--- src/rtl/sram_read_sequencer.sv ---
// Purpose: round-robin sequencer issuing sub-word SRAM reads through the output shifter.
// Latency: request handshake to resp_valid is SRAM_LAT+2 cycles; one request in flight.
// Backpressure: requests wait while busy; resp held stable until resp_ready.
// Optional build macro OSEQ_ALIGN_CHECK_EN: flags misaligned/unsupported requests via resp_err.
module sram_read_sequencer #(
    parameter int WORD_AW  = 8,
    parameter int SRAM_LAT = 1
) (
    input  logic                 clk,
    input  logic                 rst,
    input  logic                 req0_valid,
    output logic                 req0_ready,
    input  logic [WORD_AW+4:0]   req0_addr,
    input  logic [2:0]           req0_conf,
    input  logic                 req1_valid,
    output logic                 req1_ready,
    input  logic [WORD_AW+4:0]   req1_addr,
    input  logic [2:0]           req1_conf,
    output logic                 sram_en,
    output logic [WORD_AW-1:0]   sram_addr,
    output logic [2:0]           shf_conf,
    output logic [4:0]           shf_addr,
    input  logic [31:0]          shf_dout,
    output logic                 resp_valid,
    input  logic                 resp_ready,
    output logic                 resp_id,
    output logic [31:0]          resp_data,
    output logic                 resp_err
);

    typedef enum logic [2:0] {IDLE, ISSUE, WAIT, CAPTURE, RESP} state_t;

    localparam logic [2:0] CNT_INIT = 3'(SRAM_LAT - 1);

    state_t             state, state_nxt;
    logic               ptr;        // 1: requester 1 has priority on the next conflict
    logic [2:0]         cnt;
    logic               lat_id;
    logic               gnt0, gnt1;
    logic               hs;
    logic               sel_id;
    logic [WORD_AW+4:0] sel_addr;
    logic [2:0]         sel_conf;
    logic [2:0]         conf_eff;
    logic               sel_err;

    // Arbitration: a lone requester wins, on conflict the one not granted last wins.
    always_comb begin
        gnt0     = req0_valid && (!req1_valid || !ptr);
        gnt1     = req1_valid && (!req0_valid || ptr);
        hs       = (state == IDLE) && (gnt0 || gnt1);
        sel_id   = gnt1;
        sel_addr = sel_id ? req1_addr : req0_addr;
        sel_conf = sel_id ? req1_conf : req0_conf;
        // 110/111 are not real widths; run them as full 32-bit reads
        conf_eff = (sel_conf[2] && sel_conf[1]) ? 3'b000 : sel_conf;
`ifdef OSEQ_ALIGN_CHECK_EN
        // offset must be a multiple of the access width: low (5-conf) bits clear
        sel_err  = (sel_conf[2] && sel_conf[1]) ||
                   (|(sel_addr[4:0] & (5'h1f >> sel_conf)));
`else
        sel_err  = 1'b0;
`endif
    end

    // Next-state and per-state strobes.
    always_comb begin
        state_nxt  = state;
        req0_ready = 1'b0;
        req1_ready = 1'b0;
        sram_en    = 1'b0;
        resp_valid = 1'b0;
        case (state)
            IDLE: begin
                req0_ready = gnt0;
                req1_ready = gnt1;
                if (hs) state_nxt = sel_err ? RESP : ISSUE;
            end
            ISSUE: begin
                sram_en   = 1'b1;
                state_nxt = (SRAM_LAT == 1) ? CAPTURE : WAIT;
            end
            WAIT: begin
                if (cnt <= 3'd1) state_nxt = CAPTURE;
            end
            CAPTURE: state_nxt = RESP;
            RESP: begin
                resp_valid = 1'b1;
                if (resp_ready) state_nxt = IDLE;
            end
            default: state_nxt = IDLE;
        endcase
    end

    // State register and the wait-out counter for the macro latency.
    always_ff @(posedge clk or posedge rst) begin
        if (rst) begin
            state <= IDLE;
            cnt   <= 3'd0;
        end else begin
            state <= state_nxt;
            if (state == ISSUE)
                cnt <= CNT_INIT;
            else if (state == WAIT)
                cnt <= cnt - 3'd1;
        end
    end

    // Latch the winning request; SRAM/shifter controls hold until the next real read.
    always_ff @(posedge clk or posedge rst) begin
        if (rst) begin
            ptr       <= 1'b0;
            lat_id    <= 1'b0;
            sram_addr <= '0;
            shf_conf  <= 3'b000;
            shf_addr  <= 5'd0;
        end else if (hs) begin
            ptr    <= ~sel_id;
            lat_id <= sel_id;
            if (!sel_err) begin
                sram_addr <= sel_addr[WORD_AW+4:5];
                shf_conf  <= conf_eff;
                shf_addr  <= sel_addr[4:0];
            end
        end
    end

    // Response payload: shifter output on CAPTURE, zero for a rejected request.
    always_ff @(posedge clk or posedge rst) begin
        if (rst) begin
            resp_data <= 32'd0;
            resp_id   <= 1'b0;
        end else if (hs && sel_err) begin
            resp_data <= 32'd0;
            resp_id   <= sel_id;
        end else if (state == CAPTURE) begin
            resp_data <= shf_dout;
            resp_id   <= lat_id;
        end
    end

`ifdef OSEQ_ALIGN_CHECK_EN
    // Error flag follows the request accepted most recently.
    always_ff @(posedge clk or posedge rst) begin
        if (rst)
            resp_err <= 1'b0;
        else if (hs)
            resp_err <= sel_err;
    end
`else
    assign resp_err = 1'b0;
`endif

endmodule
--- config.mk ---
export PLATFORM = asap7
export DESIGN_NAME = sram_read_sequencer
export DESIGN_NICKNAME = d
export VERILOG_FILES = /design/src/rtl/sram_read_sequencer.sv
export SDC_FILE = /design/constraint.sdc
export NUM_CORES = 1
export LEC_CHECK = 0
export ABC_CLOCK_PERIOD_IN_PS = 270
export BUFFER_PORTS_ARGS = -buffer_cell BUFx2_ASAP7_75t_R
export CAP_MARGIN = 20
export CELL_PAD_IN_SITES_DETAIL_PLACEMENT = 1
export CELL_PAD_IN_SITES_GLOBAL_PLACEMENT = 1
export CORE_UTILIZATION = 39
export CORNER = TC
export CTS_BUF_LIST = BUFx4_ASAP7_75t_R BUFx8_ASAP7_75t_R BUFx16f_ASAP7_75t_R
export CTS_CLUSTER_DIAMETER = 20
export CTS_CLUSTER_SIZE = 24
export DETAILED_ROUTE_END_ITERATION = 7
export HOLD_SLACK_MARGIN = 2.0
export PLACE_DENSITY = 0.8
export SLEW_MARGIN = 20
export SYNTH_ARGS = -nofsm -noshare
export SYNTH_HDL_FRONTEND = slang
export SYNTH_SLANG_ARGS = --single-unit
--- constraint.sdc ---
# times in ps, capacitances in fF
create_clock -name clk -period 270 [get_ports clk]
set_input_delay 27 -clock clk [delete_from_list [all_inputs] [get_ports clk]]
set_output_delay 27 -clock clk [all_outputs]
set_load 1 [all_outputs]
## Word-level counts from Yosys, hierarchy flattened

Index checks and enable logic that the tools add are counted.

- Bitwise logic cells: 1
- Add/subtract/negate cells: 1
- Reduce and logical (&&, ||, !) cells: 13
- Muxes and demuxes: 13
- Order comparisons: 1
- Eq/ne operators: 7

Operators by type and width:

| kind | number |
|---|---|
| two-way mux 3 bit | 7 |
| one-hot mux 3 bit (5 select lines) | 1 |
| two-way mux 13 bit | 1 |
| equality test 3 x 2 -> 1 bit (second input constant) | 2 |
| != test 2 bit (second input constant) | 3 |
| logical AND 1 bit | 4 |
| two-way mux 1 bit | 4 |
| equality test 3 x 1 -> 1 bit (second input constant) | 1 |
| equality test 3 bit (second input constant) | 1 |
| <= comparator 3 x 1 -> 1 bit (second input constant) | 1 |
| logical NOT 1 bit | 3 |
| logical NOT 3 bit | 1 |
| logical OR 1 bit | 3 |
| AND reduction 3 bit | 1 |
| subtractor 3 x 1 -> 3 bit (second input constant) | 1 |
| nonzero test 2 bit | 1 |
| inverter 1 bit | 1 |

- Bits in registers: 57
- Word-level logic and storage cells: 45

## Depth between registers and ports, before layout

Gate-level depths: netlist of the first run.

- Word-level depth: 7
- Mapped depth: 5
- Gate-level depth less buffers: 4

## Worst setup path after synthesis of the first run

Ideal clock, no wire load.

- Kind: reg2reg
- From: register ptr
- To: register shf_conf[0]
- Setup slack: 43.2 ps
- Stages on the path, launching flop included: 6
- Arrival: 207.8 ps
- Path buffers: 1
- Setup time: 19.0 ps
- Path through: DFFASRHQNx1 > NAND2x2 > BUFx2 > AND3x1 > AO21x1 > AO31x2

- Word-level cells in the longest chain between the ends: 5
- Elaborated cells on any way between the ends: 10
- Classes of those cells: 2 x mux; 8 x reduce/logical

RTL lines:

| what | line | source |
|---|---|---|
| start: declaration | 36 | `logic ptr;` |
| start signal: assignment | 118 | `ptr <= ~sel_id;` |
| logical OR 1 bit or logical NOT 1 bit (tied branches) | 50, 49 |  |
| logical AND 1 bit or logical OR 1 bit (tied branches) | 50, 49 |  |
| two-way mux 3 bit or logical AND 1 bit (tied branches) | 54, 49 |  |
| logical AND 1 bit or logical OR 1 bit (tied branches) | 56, 51 |  |
| two-way mux 3 bit or logical AND 1 bit (tied branches) | 56, 51 |  |
| end signal: assignment | 122 | `shf_conf <= conf_eff;` |
| end: declaration | 21 | `output logic [2:0] shf_conf,` |

Several ways; a longest one is shown, not always the timed one.
A chain may end at the register's enable or synchronous reset.

## Final worst setup path of the first run

- From: register state[0]
- To: output req0_ready

- Word-level cells in the longest chain between the ends: 2

RTL lines:

| what | line | source |
|---|---|---|
| start: declaration | 35 | `state_t state, state_nxt;` |
| start signal: assignment | 101 | `state <= state_nxt;` |
| logical NOT 3 bit | 73 | `case (state)` |
| two-way mux 1 bit | 73 |  |
| end: declaration | 12 | `output logic req0_ready,` |

No other way between the ends.

==> summary.txt, run 1 <==
CTS
  – Clock buffer count from CTS: 9
  – Clock transition at path regs: 18 ps
  – CTS max path bufs: 2
  – Clk sinks: 57
  – H-tree levels: 3
  – Root Buffer: BUFx4
  – CTS tree: done
  – Clk Latency, worst-skew pair: 60 ps

Worst setup path
  – Crit end category: output pin
  – Crit. Startpoint: state[0]$_DFFE_PP0P_
  – Worst R2R End: shf_conf[1]$_DFFE_PP0P_
  – Worst Path Arrival: 230 ps
  – Setup slack, reg-to-reg: 22 ps
  – Critical Path RT: 243 ps
  – CP max FO: 5
  – Worst reg2reg path startpoint: ptr$_DFFE_PP0P_
  – CP endpoint: req0_ready
  – Worst setup SP type: register
  – CP Class: reg -> out
  – Register-to-Register Path Depth: 5

Hold path
  – Worst hold path depth: 4
  – Hold WC Path Type: in -> reg

Pwr
  – Pwr/cell area: 24,300 nW/um^2
  – Maximum vdd drop: 8.49 mV
  – Static Leak: 41.3 nW

Logic synthesis
  – Post-Syn Instances: 306
  – Async SR Flop Fraction: 100%
  – Post-Syn Area: 43.3 sq um
  – Synth warn: 1
  – Seq/Total Area, Yosys: 49.9%
  – Synth cell types: 29
  – Mean post-synth cell area: 0.142 sq um
  – Ys flop type: DFFASRHQNx1
  – Synthesized flop and latch total: 57

Cells and area
  – Area growth, synth to finish: 39.6%
  – Fraction of layout cells with a size suffix above 1: 48.7%
  – Fin cells: 608
  – Diodes inserted: 0
  – Layout net count: 597

Drt
  – Avg WL per Cell: 1.73 microns
  – Post-Route WL: 1050 microns
  – Via density: 5.75
  – Drt first pass iters: 4
  – Via Count: 3,497
  – M2 wire length: 396 microns
  – DR WL M3: 488 microns
  – Number of DRC markers in iteration 0: 35
  – Drt drc: 0
  – Post-route ant nets: 0
  – M4 WL: 98 microns

Die
  – Site Rows: 38
  – Initial core utilization: 40.3%
  – Die H: 12.5 microns
  – Die ar.: 157 sq um
  – Core area: 107 sq um
  – DIE WIDTH: 12.5 microns
  – Ports: 123

STA
  – Period utilisation layout: 95.2%
  – Max-Slew Margin vs Limit: 66.7%
  – Final setup fails: 0
  – Worst slew pin tran: 106 ps
  – Skew final: 3.41 ps
  – Setup TNS: 0 ps
  – Fin crit period: 257 ps
  – Fin. max-slew vios: 0
  – Maximum clock rate: 3890 MHz
  – Hold Fails Final Rpt: 0
  – RSZ-0062 raised after global routing: no

Global route
  – Number of global-route vias before repair: 3,545
  – GRT Overall Usage: 8.39%
  – First-pass GRT wire length: 1680 microns
  – Total grt overflow: 0
  – Largest net degree at the start of global routing: 58

Job
  – Total of max-cap violations: 0

Placed design
  – Placed Instances: 550
  – GP Congestion: 0.532
  – DP HPWL: 766 microns
  – Port Buf Inserts: 121

Run status
  – Status: finished clean
## per-stage QoR
| stage | util, % | hold WS, ps | area (sq um) | setup WS (ps) | total power, mW |
|---|---|---|---|---|---|
| after global placement | 51.6 | 54.2 | 55.5 | 38.2 | 1.25 |
| after global routing | 56.2 | 2.00 | 60.4 | 3.79 | 1.53 |
| after floorplan | - | 35.7 | 45.8 | 43.2 | 1.11 |
| after CTS | 55.6 | 3.37 | 59.7 | 3.84 | 1.47 |
| after detailed placement | 51.6 | 54.4 | 55.5 | 32.9 | 1.26 |
| final | 56.2 | 5.03 | 60.4 | 13.0 | 1.47 |
## logic make-up (layout without fill, tap and decap cells)
logic type                after synthesis  in the layout  share of synthesized area (%)
DFF                                    57             57                           49.9
xor gates and xnor gates                1              1                          0.370
other                                   2             58                          0.202
AOI/OAI and AO/OA                      84             84                           20.5
and+or+nand+nor                        87             87                           17.9
buffers and inverters                  75            245                           11.1
## final cells by class
class,instances,area (sq um)
tie cells,58,2.54
flip-flops and latches,57,21.6
well taps,76,2.22
inverters,57,2.51
clock buffers,13,1.55
fillers,813,47.0
repair buffers,173,13.0
clock inverters,2,0.146
multi-input cells,172,16.9
## worst min path at each step
| stage | startpoint | endpoint | slack, ps |
|---|---|---|---|
| floorplan | resp_ready | state[2]$_DFFE_PP0P_ | 36 |
| global placement | shf_dout[20] | resp_data[20]$_DFFE_PP0P_ | 54 |
| detailed placement | shf_dout[14] | resp_data[14]$_DFFE_PP0P_ | 54 |
| CTS | shf_dout[8] | resp_data[8]$_DFFE_PP0P_ | 3 |
| global route | shf_dout[14] | resp_data[14]$_DFFE_PP0P_ | 2 |
| finish | resp_ready | state[2]$_DFFE_PP0P_ | 5 |
## critical path, cell delays in order, from the launching register on
cell	delay [ps]
DFFASRHQNx1	69
AND3x4	41
AND2x2	23
OA21x2	17
BUFx2	20
## state kept, by name, indices dropped and copies added, names as in the netlist
register / count
resp_data: 32
sram_addr: 8
shf_addr: 5
cnt: 3
shf_conf: 3
state: 3
lat_id: 1
ptr: 1
resp_id: 1
## report_power, final
part	switching [mW]	leakage, nW	internal [mW]	total, mW
Sequential	0.0946	10.5	0.439	0.533
Combinational	0.331	28.7	0.408	0.738
Clock	0.0888	2.06	0.106	0.195
Total	0.514	41.3	0.952	1.47
## what timing repair did
item,in CTS,in global routing
setup buffers,1,0
gates resized for setup,0,1
pin swaps,1,0
endpoints found under the hold margin,68,8
endpoints found under the setup margin,1,1
hold buffers,34,8
## placed cells by master (no fill, tap or decap), types with 4 or more instances in the layout
| master | n |
|---|---|
| BUFx2 | 163 |
| DFFASRHQNx1 | 57 |
| TIEHIx1 | 57 |
| INVx1 | 56 |
| OA21x2 | 52 |
| NAND2x1 | 49 |
| AO21x1 | 21 |
| AND3x1 | 19 |
| BUFx4 | 10 |
| AND2x2 | 6 |
| BUFx3 | 6 |
| BUFx6f | 4 |
## cell usage after synthesis (2+ instances only)
cell type | number | area, sq um
BUFx4f | 2 | 0.233
AO21x1 | 21 | 1.84
NAND2x1 | 49 | 4.29
OAI21x1 | 2 | 0.233
DFFASRHQNx1 | 57 | 21.6
AND3x1 | 19 | 1.66
AND2x2 | 6 | 0.525
BUFx6f | 2 | 0.292
BUFx2 | 8 | 0.583
BUFx3 | 2 | 0.175
OAI22x1 | 2 | 0.292
BUFx12f | 4 | 1.05
NOR2x1 | 3 | 0.262
AOI21x1 | 2 | 0.233
AO31x2 | 3 | 0.700
OA21x2 | 52 | 5.31
INVx1 | 57 | 2.49
AND3x2 | 2 | 0.204
OR3x1 | 2 | 0.175
OR2x2 | 2 | 0.175
## routing by layer
layer	GRT usage [%]	vias up	part of all wire, %
M7	0	-	0
M6	0	0	0
M5	4.01	0	6.6
M4	2.34	69	9.3
M3	16.2	210	46
M2	19.0	1869	38
M1	-	1349	-
Note: power is estimated with default switching activity, not from simulation.
==> run 2: changes to the inputs <==
--- a/config.mk
+++ b/config.mk
@@ -16,8 +16,10 @@
 export CTS_CLUSTER_DIAMETER = 20
 export CTS_CLUSTER_SIZE = 24
 export DETAILED_ROUTE_END_ITERATION = 7
+export GPL_ROUTABILITY_DRIVEN = 0
 export HOLD_SLACK_MARGIN = 2.0
 export PLACE_DENSITY = 0.8
+export SETUP_SLACK_MARGIN = 40.0
 export SLEW_MARGIN = 20
 export SYNTH_ARGS = -nofsm -noshare
 export SYNTH_HDL_FRONTEND = slang
==> run 2 against run 1 <==
Against the previous run:
- clock skew fell by 0.068 ps
- sequential cell count did not move
- non-clock buffer count rose by 19
- worst setup slack improved by 4.0 ps
- wire length rose by 6.6%
- clock-buffer cell count did not move
- hold slack got worse by 0.26 ps
- total power rose by 6.5%
- largest cell class unchanged
==> summary.txt, run 2 (synthesis results as in run 1) <==
Run status
  – Status: finished clean

CTS
  – Clock buffer count from CTS: 9 (unchanged)
  – CTS max path bufs: 2 (unchanged)
  – CTS tree: done
  – Clock transition at path regs: 19 ps (about the same)
  – Clk sinks: 57 (unchanged)
  – Root Buffer: BUFx4
  – Clk Latency, worst-skew pair: 59 ps (about the same)
  – H-tree levels: 3 (unchanged)

Die
  – Die ar.: 157 sq um (unchanged)
  – DIE WIDTH: 12.5 microns (unchanged)
  – Core area: 107 sq um (unchanged)
  – Die H: 12.5 microns (unchanged)
  – Initial core utilization: 40.3% (unchanged)
  – Ports: 123 (unchanged)
  – Site Rows: 38 (unchanged)

Hold path
  – Worst hold path depth: 4 (unchanged)
  – Worst Hold Path EP: state[2]$_DFFE_PP0P_
  – Hold WC Path Type: in -> reg
  – Hold_sp: resp_ready

Pwr
  – Pwr/cell area: 24,800 nW/um^2 (+2.2%)
  – Final Power: 1.56 mW (+6.5%)
  – Maximum vdd drop: 8.50 mV (+0.14%)
  – Static Leak: 45.2 nW (+9.5%)

Worst setup path
  – Setup slack, reg-to-reg: 23 ps (about the same)
  – Worst setup SP type: register
  – Critical Path RT: 243 ps (about the same)
  – Worst Path Arrival: 226 ps (-4 ps)
  – Crit end category: output pin
  – Worst R2R End: shf_conf[0]$_DFFE_PP0P_
  – Register-to-Register Path Depth: 6 (+1)
  – Worst reg2reg path startpoint: state[0]$_DFFE_PP0P_
  – CP Class: reg -> out
  – CP max FO: 3 (-2)

Drt
  – Via Count: 3,609 (+3.2%)
  – Post-Route WL: 1120 microns (+6.6%)
  – Number of DRC markers in iteration 0: 48 (+37%)
  – Avg WL per Cell: 1.79 microns (+3.4%)
  – Drt drc: 0 (unchanged)
  – Drt first pass iters: 3 (-1)
  – Post-route ant nets: 0 (unchanged)
  – Via density: 5.76 (about the same)

STA
  – Maximum clock rate: 3950 MHz (+1.6%)
  – Worst slew pin tran: 99.0 ps (-7.46 ps)
  – Final setup fails: 0 (unchanged)
  – Hold_ws: 4.77 ps (-0.261 ps)
  – Fin. max-slew vios: 0 (unchanged)
  – Max-Slew Margin vs Limit: 69.1% (+2.3 points)
  – Fin crit period: 253 ps (-4.03 ps)
  – RSZ-0062 raised after global routing: yes
  – Setup TNS: 0 ps (unchanged)
  – Hold Fails Final Rpt: 0 (unchanged)
  – Period utilisation layout: 93.7% (-1.5 points)
  – Skew final: 3.35 ps (-0.0683 ps)

Placed design
  – DP HPWL: 766 microns (unchanged)
  – Port Buf Inserts: 121 (unchanged)

Cells and area
  – Commonest non-fill, non-tap cell in the layout: BUFx2
  – Largest registers: resp_data x32, sram_addr x8, shf_addr x5
  – Diodes inserted: 0 (unchanged)
  – Max reg flops: 32 (unchanged)
  – Most frequent cells in the layout: BUFx2, DFFASRHQNx1, TIEHIx1
  – Fraction of layout cells with a size suffix above 1: 51.2% (+2.5 points)
  – Layout net count: 616 (+3.2%)
  – Layout fillers: 834 (+2.6%)
  – Largest register by flop count: resp_data
  – Area growth, synth to finish: 45.3%

Global route
  – First-pass GRT wire length: 1720 microns (+2.6%)
  – Total grt overflow: 0 (unchanged)
  – Largest net degree at the start of global routing: 58 (unchanged)
  – Number of global-route vias before repair: 3,631 (+2.4%)
  – GRT Overall Usage: 8.60% (+0.20 points)

Job
  – Total of max-cap violations: 0 (unchanged)
run 2: cell types whose count changed in the layout (fill, tap and decap cells not counted), sizes merged:
cell  change
BUF      +19
run 2: critical path, cell delays in order, from the launching register on:
cell and delay, ps:
DFFASRHQNx1 71, AND3x4 36, AND2x4 20, OA21x2 21, BUFx3 17
run 2: metal layers:
metal | GRT usage (%) | routed length (microns)
M4 | 2.34 | 95
M5 | 3.96 | 72
M3 | 17.0 | 529
M2 | 19.1 | 427
M7 | 0 | 0
M6 | 0 | 0
run 2: how the worst max path moves through the flow:
stage	endpoint	slack, ps	start	cells past startpoint
6_report	req0_ready	17	state[0]$_DFFE_PP0P_	4
5_1_grt	req0_ready	10	state[0]$_DFFE_PP0P_	4
4_1_cts	req0_ready	17	state[0]$_DFFE_PP0P_	4
3_5_place_dp	shf_conf[1]$_DFFE_PP0P_	33	ptr$_DFFE_PP0P_	4
3_3_place_gp	shf_conf[1]$_DFFE_PP0P_	38	ptr$_DFFE_PP0P_	4
2_1_floorplan	shf_conf[0]$_DFFE_PP0P_	43	ptr$_DFFE_PP0P_	5
run 2: metrics by stage:
| step | util (%) | setup WS (ps) | instances | cell area, sq um |
|---|---|---|---|---|
| finish | 58.5 | 17.0 | 627 | 62.9 |
| global route | 58.5 | 9.83 | 627 | 62.9 |
| CTS | 57.1 | 16.7 | 612 | 61.4 |
| detailed placement | 51.6 | 32.9 | 550 | 55.5 |
| global placement | 51.6 | 38.2 | 550 | 55.5 |
| floorplan | - | 43.2 | 362 | 45.8 |
run 2: area by class of cell:
type / count / area (sq um) / area share [%]
multi-input combinational: 172 / 17.2 / 27.3
tap: 76 / 2.22 / 3.52
sequential: 57 / 21.6 / 34.3
inverter: 57 / 2.54 / 4.03
tie: 58 / 2.54 / 4.03
clock inverter: 2 / 0.146 / 0.232
timing repair buffer: 192 / 15.2 / 24.1
clock buffer: 13 / 1.55 / 2.46
run 2: report_power, final:
group / internal [mW] / switching (mW)
clock: 0.106 / 0.0891
sequential: 0.439 / 0.0927
combinational: 0.475 / 0.359
total: 1.02 / 0.541
run 2: repair_timing:
action                                  CTS  global route
hold buffers                             34             9
endpoints found under the hold margin    68             9
cloned                                    0             2
pin swaps                                 3             0
resized for setup                        12             8
endpoints found under the setup margin   14            20
setup buffers                            13             4
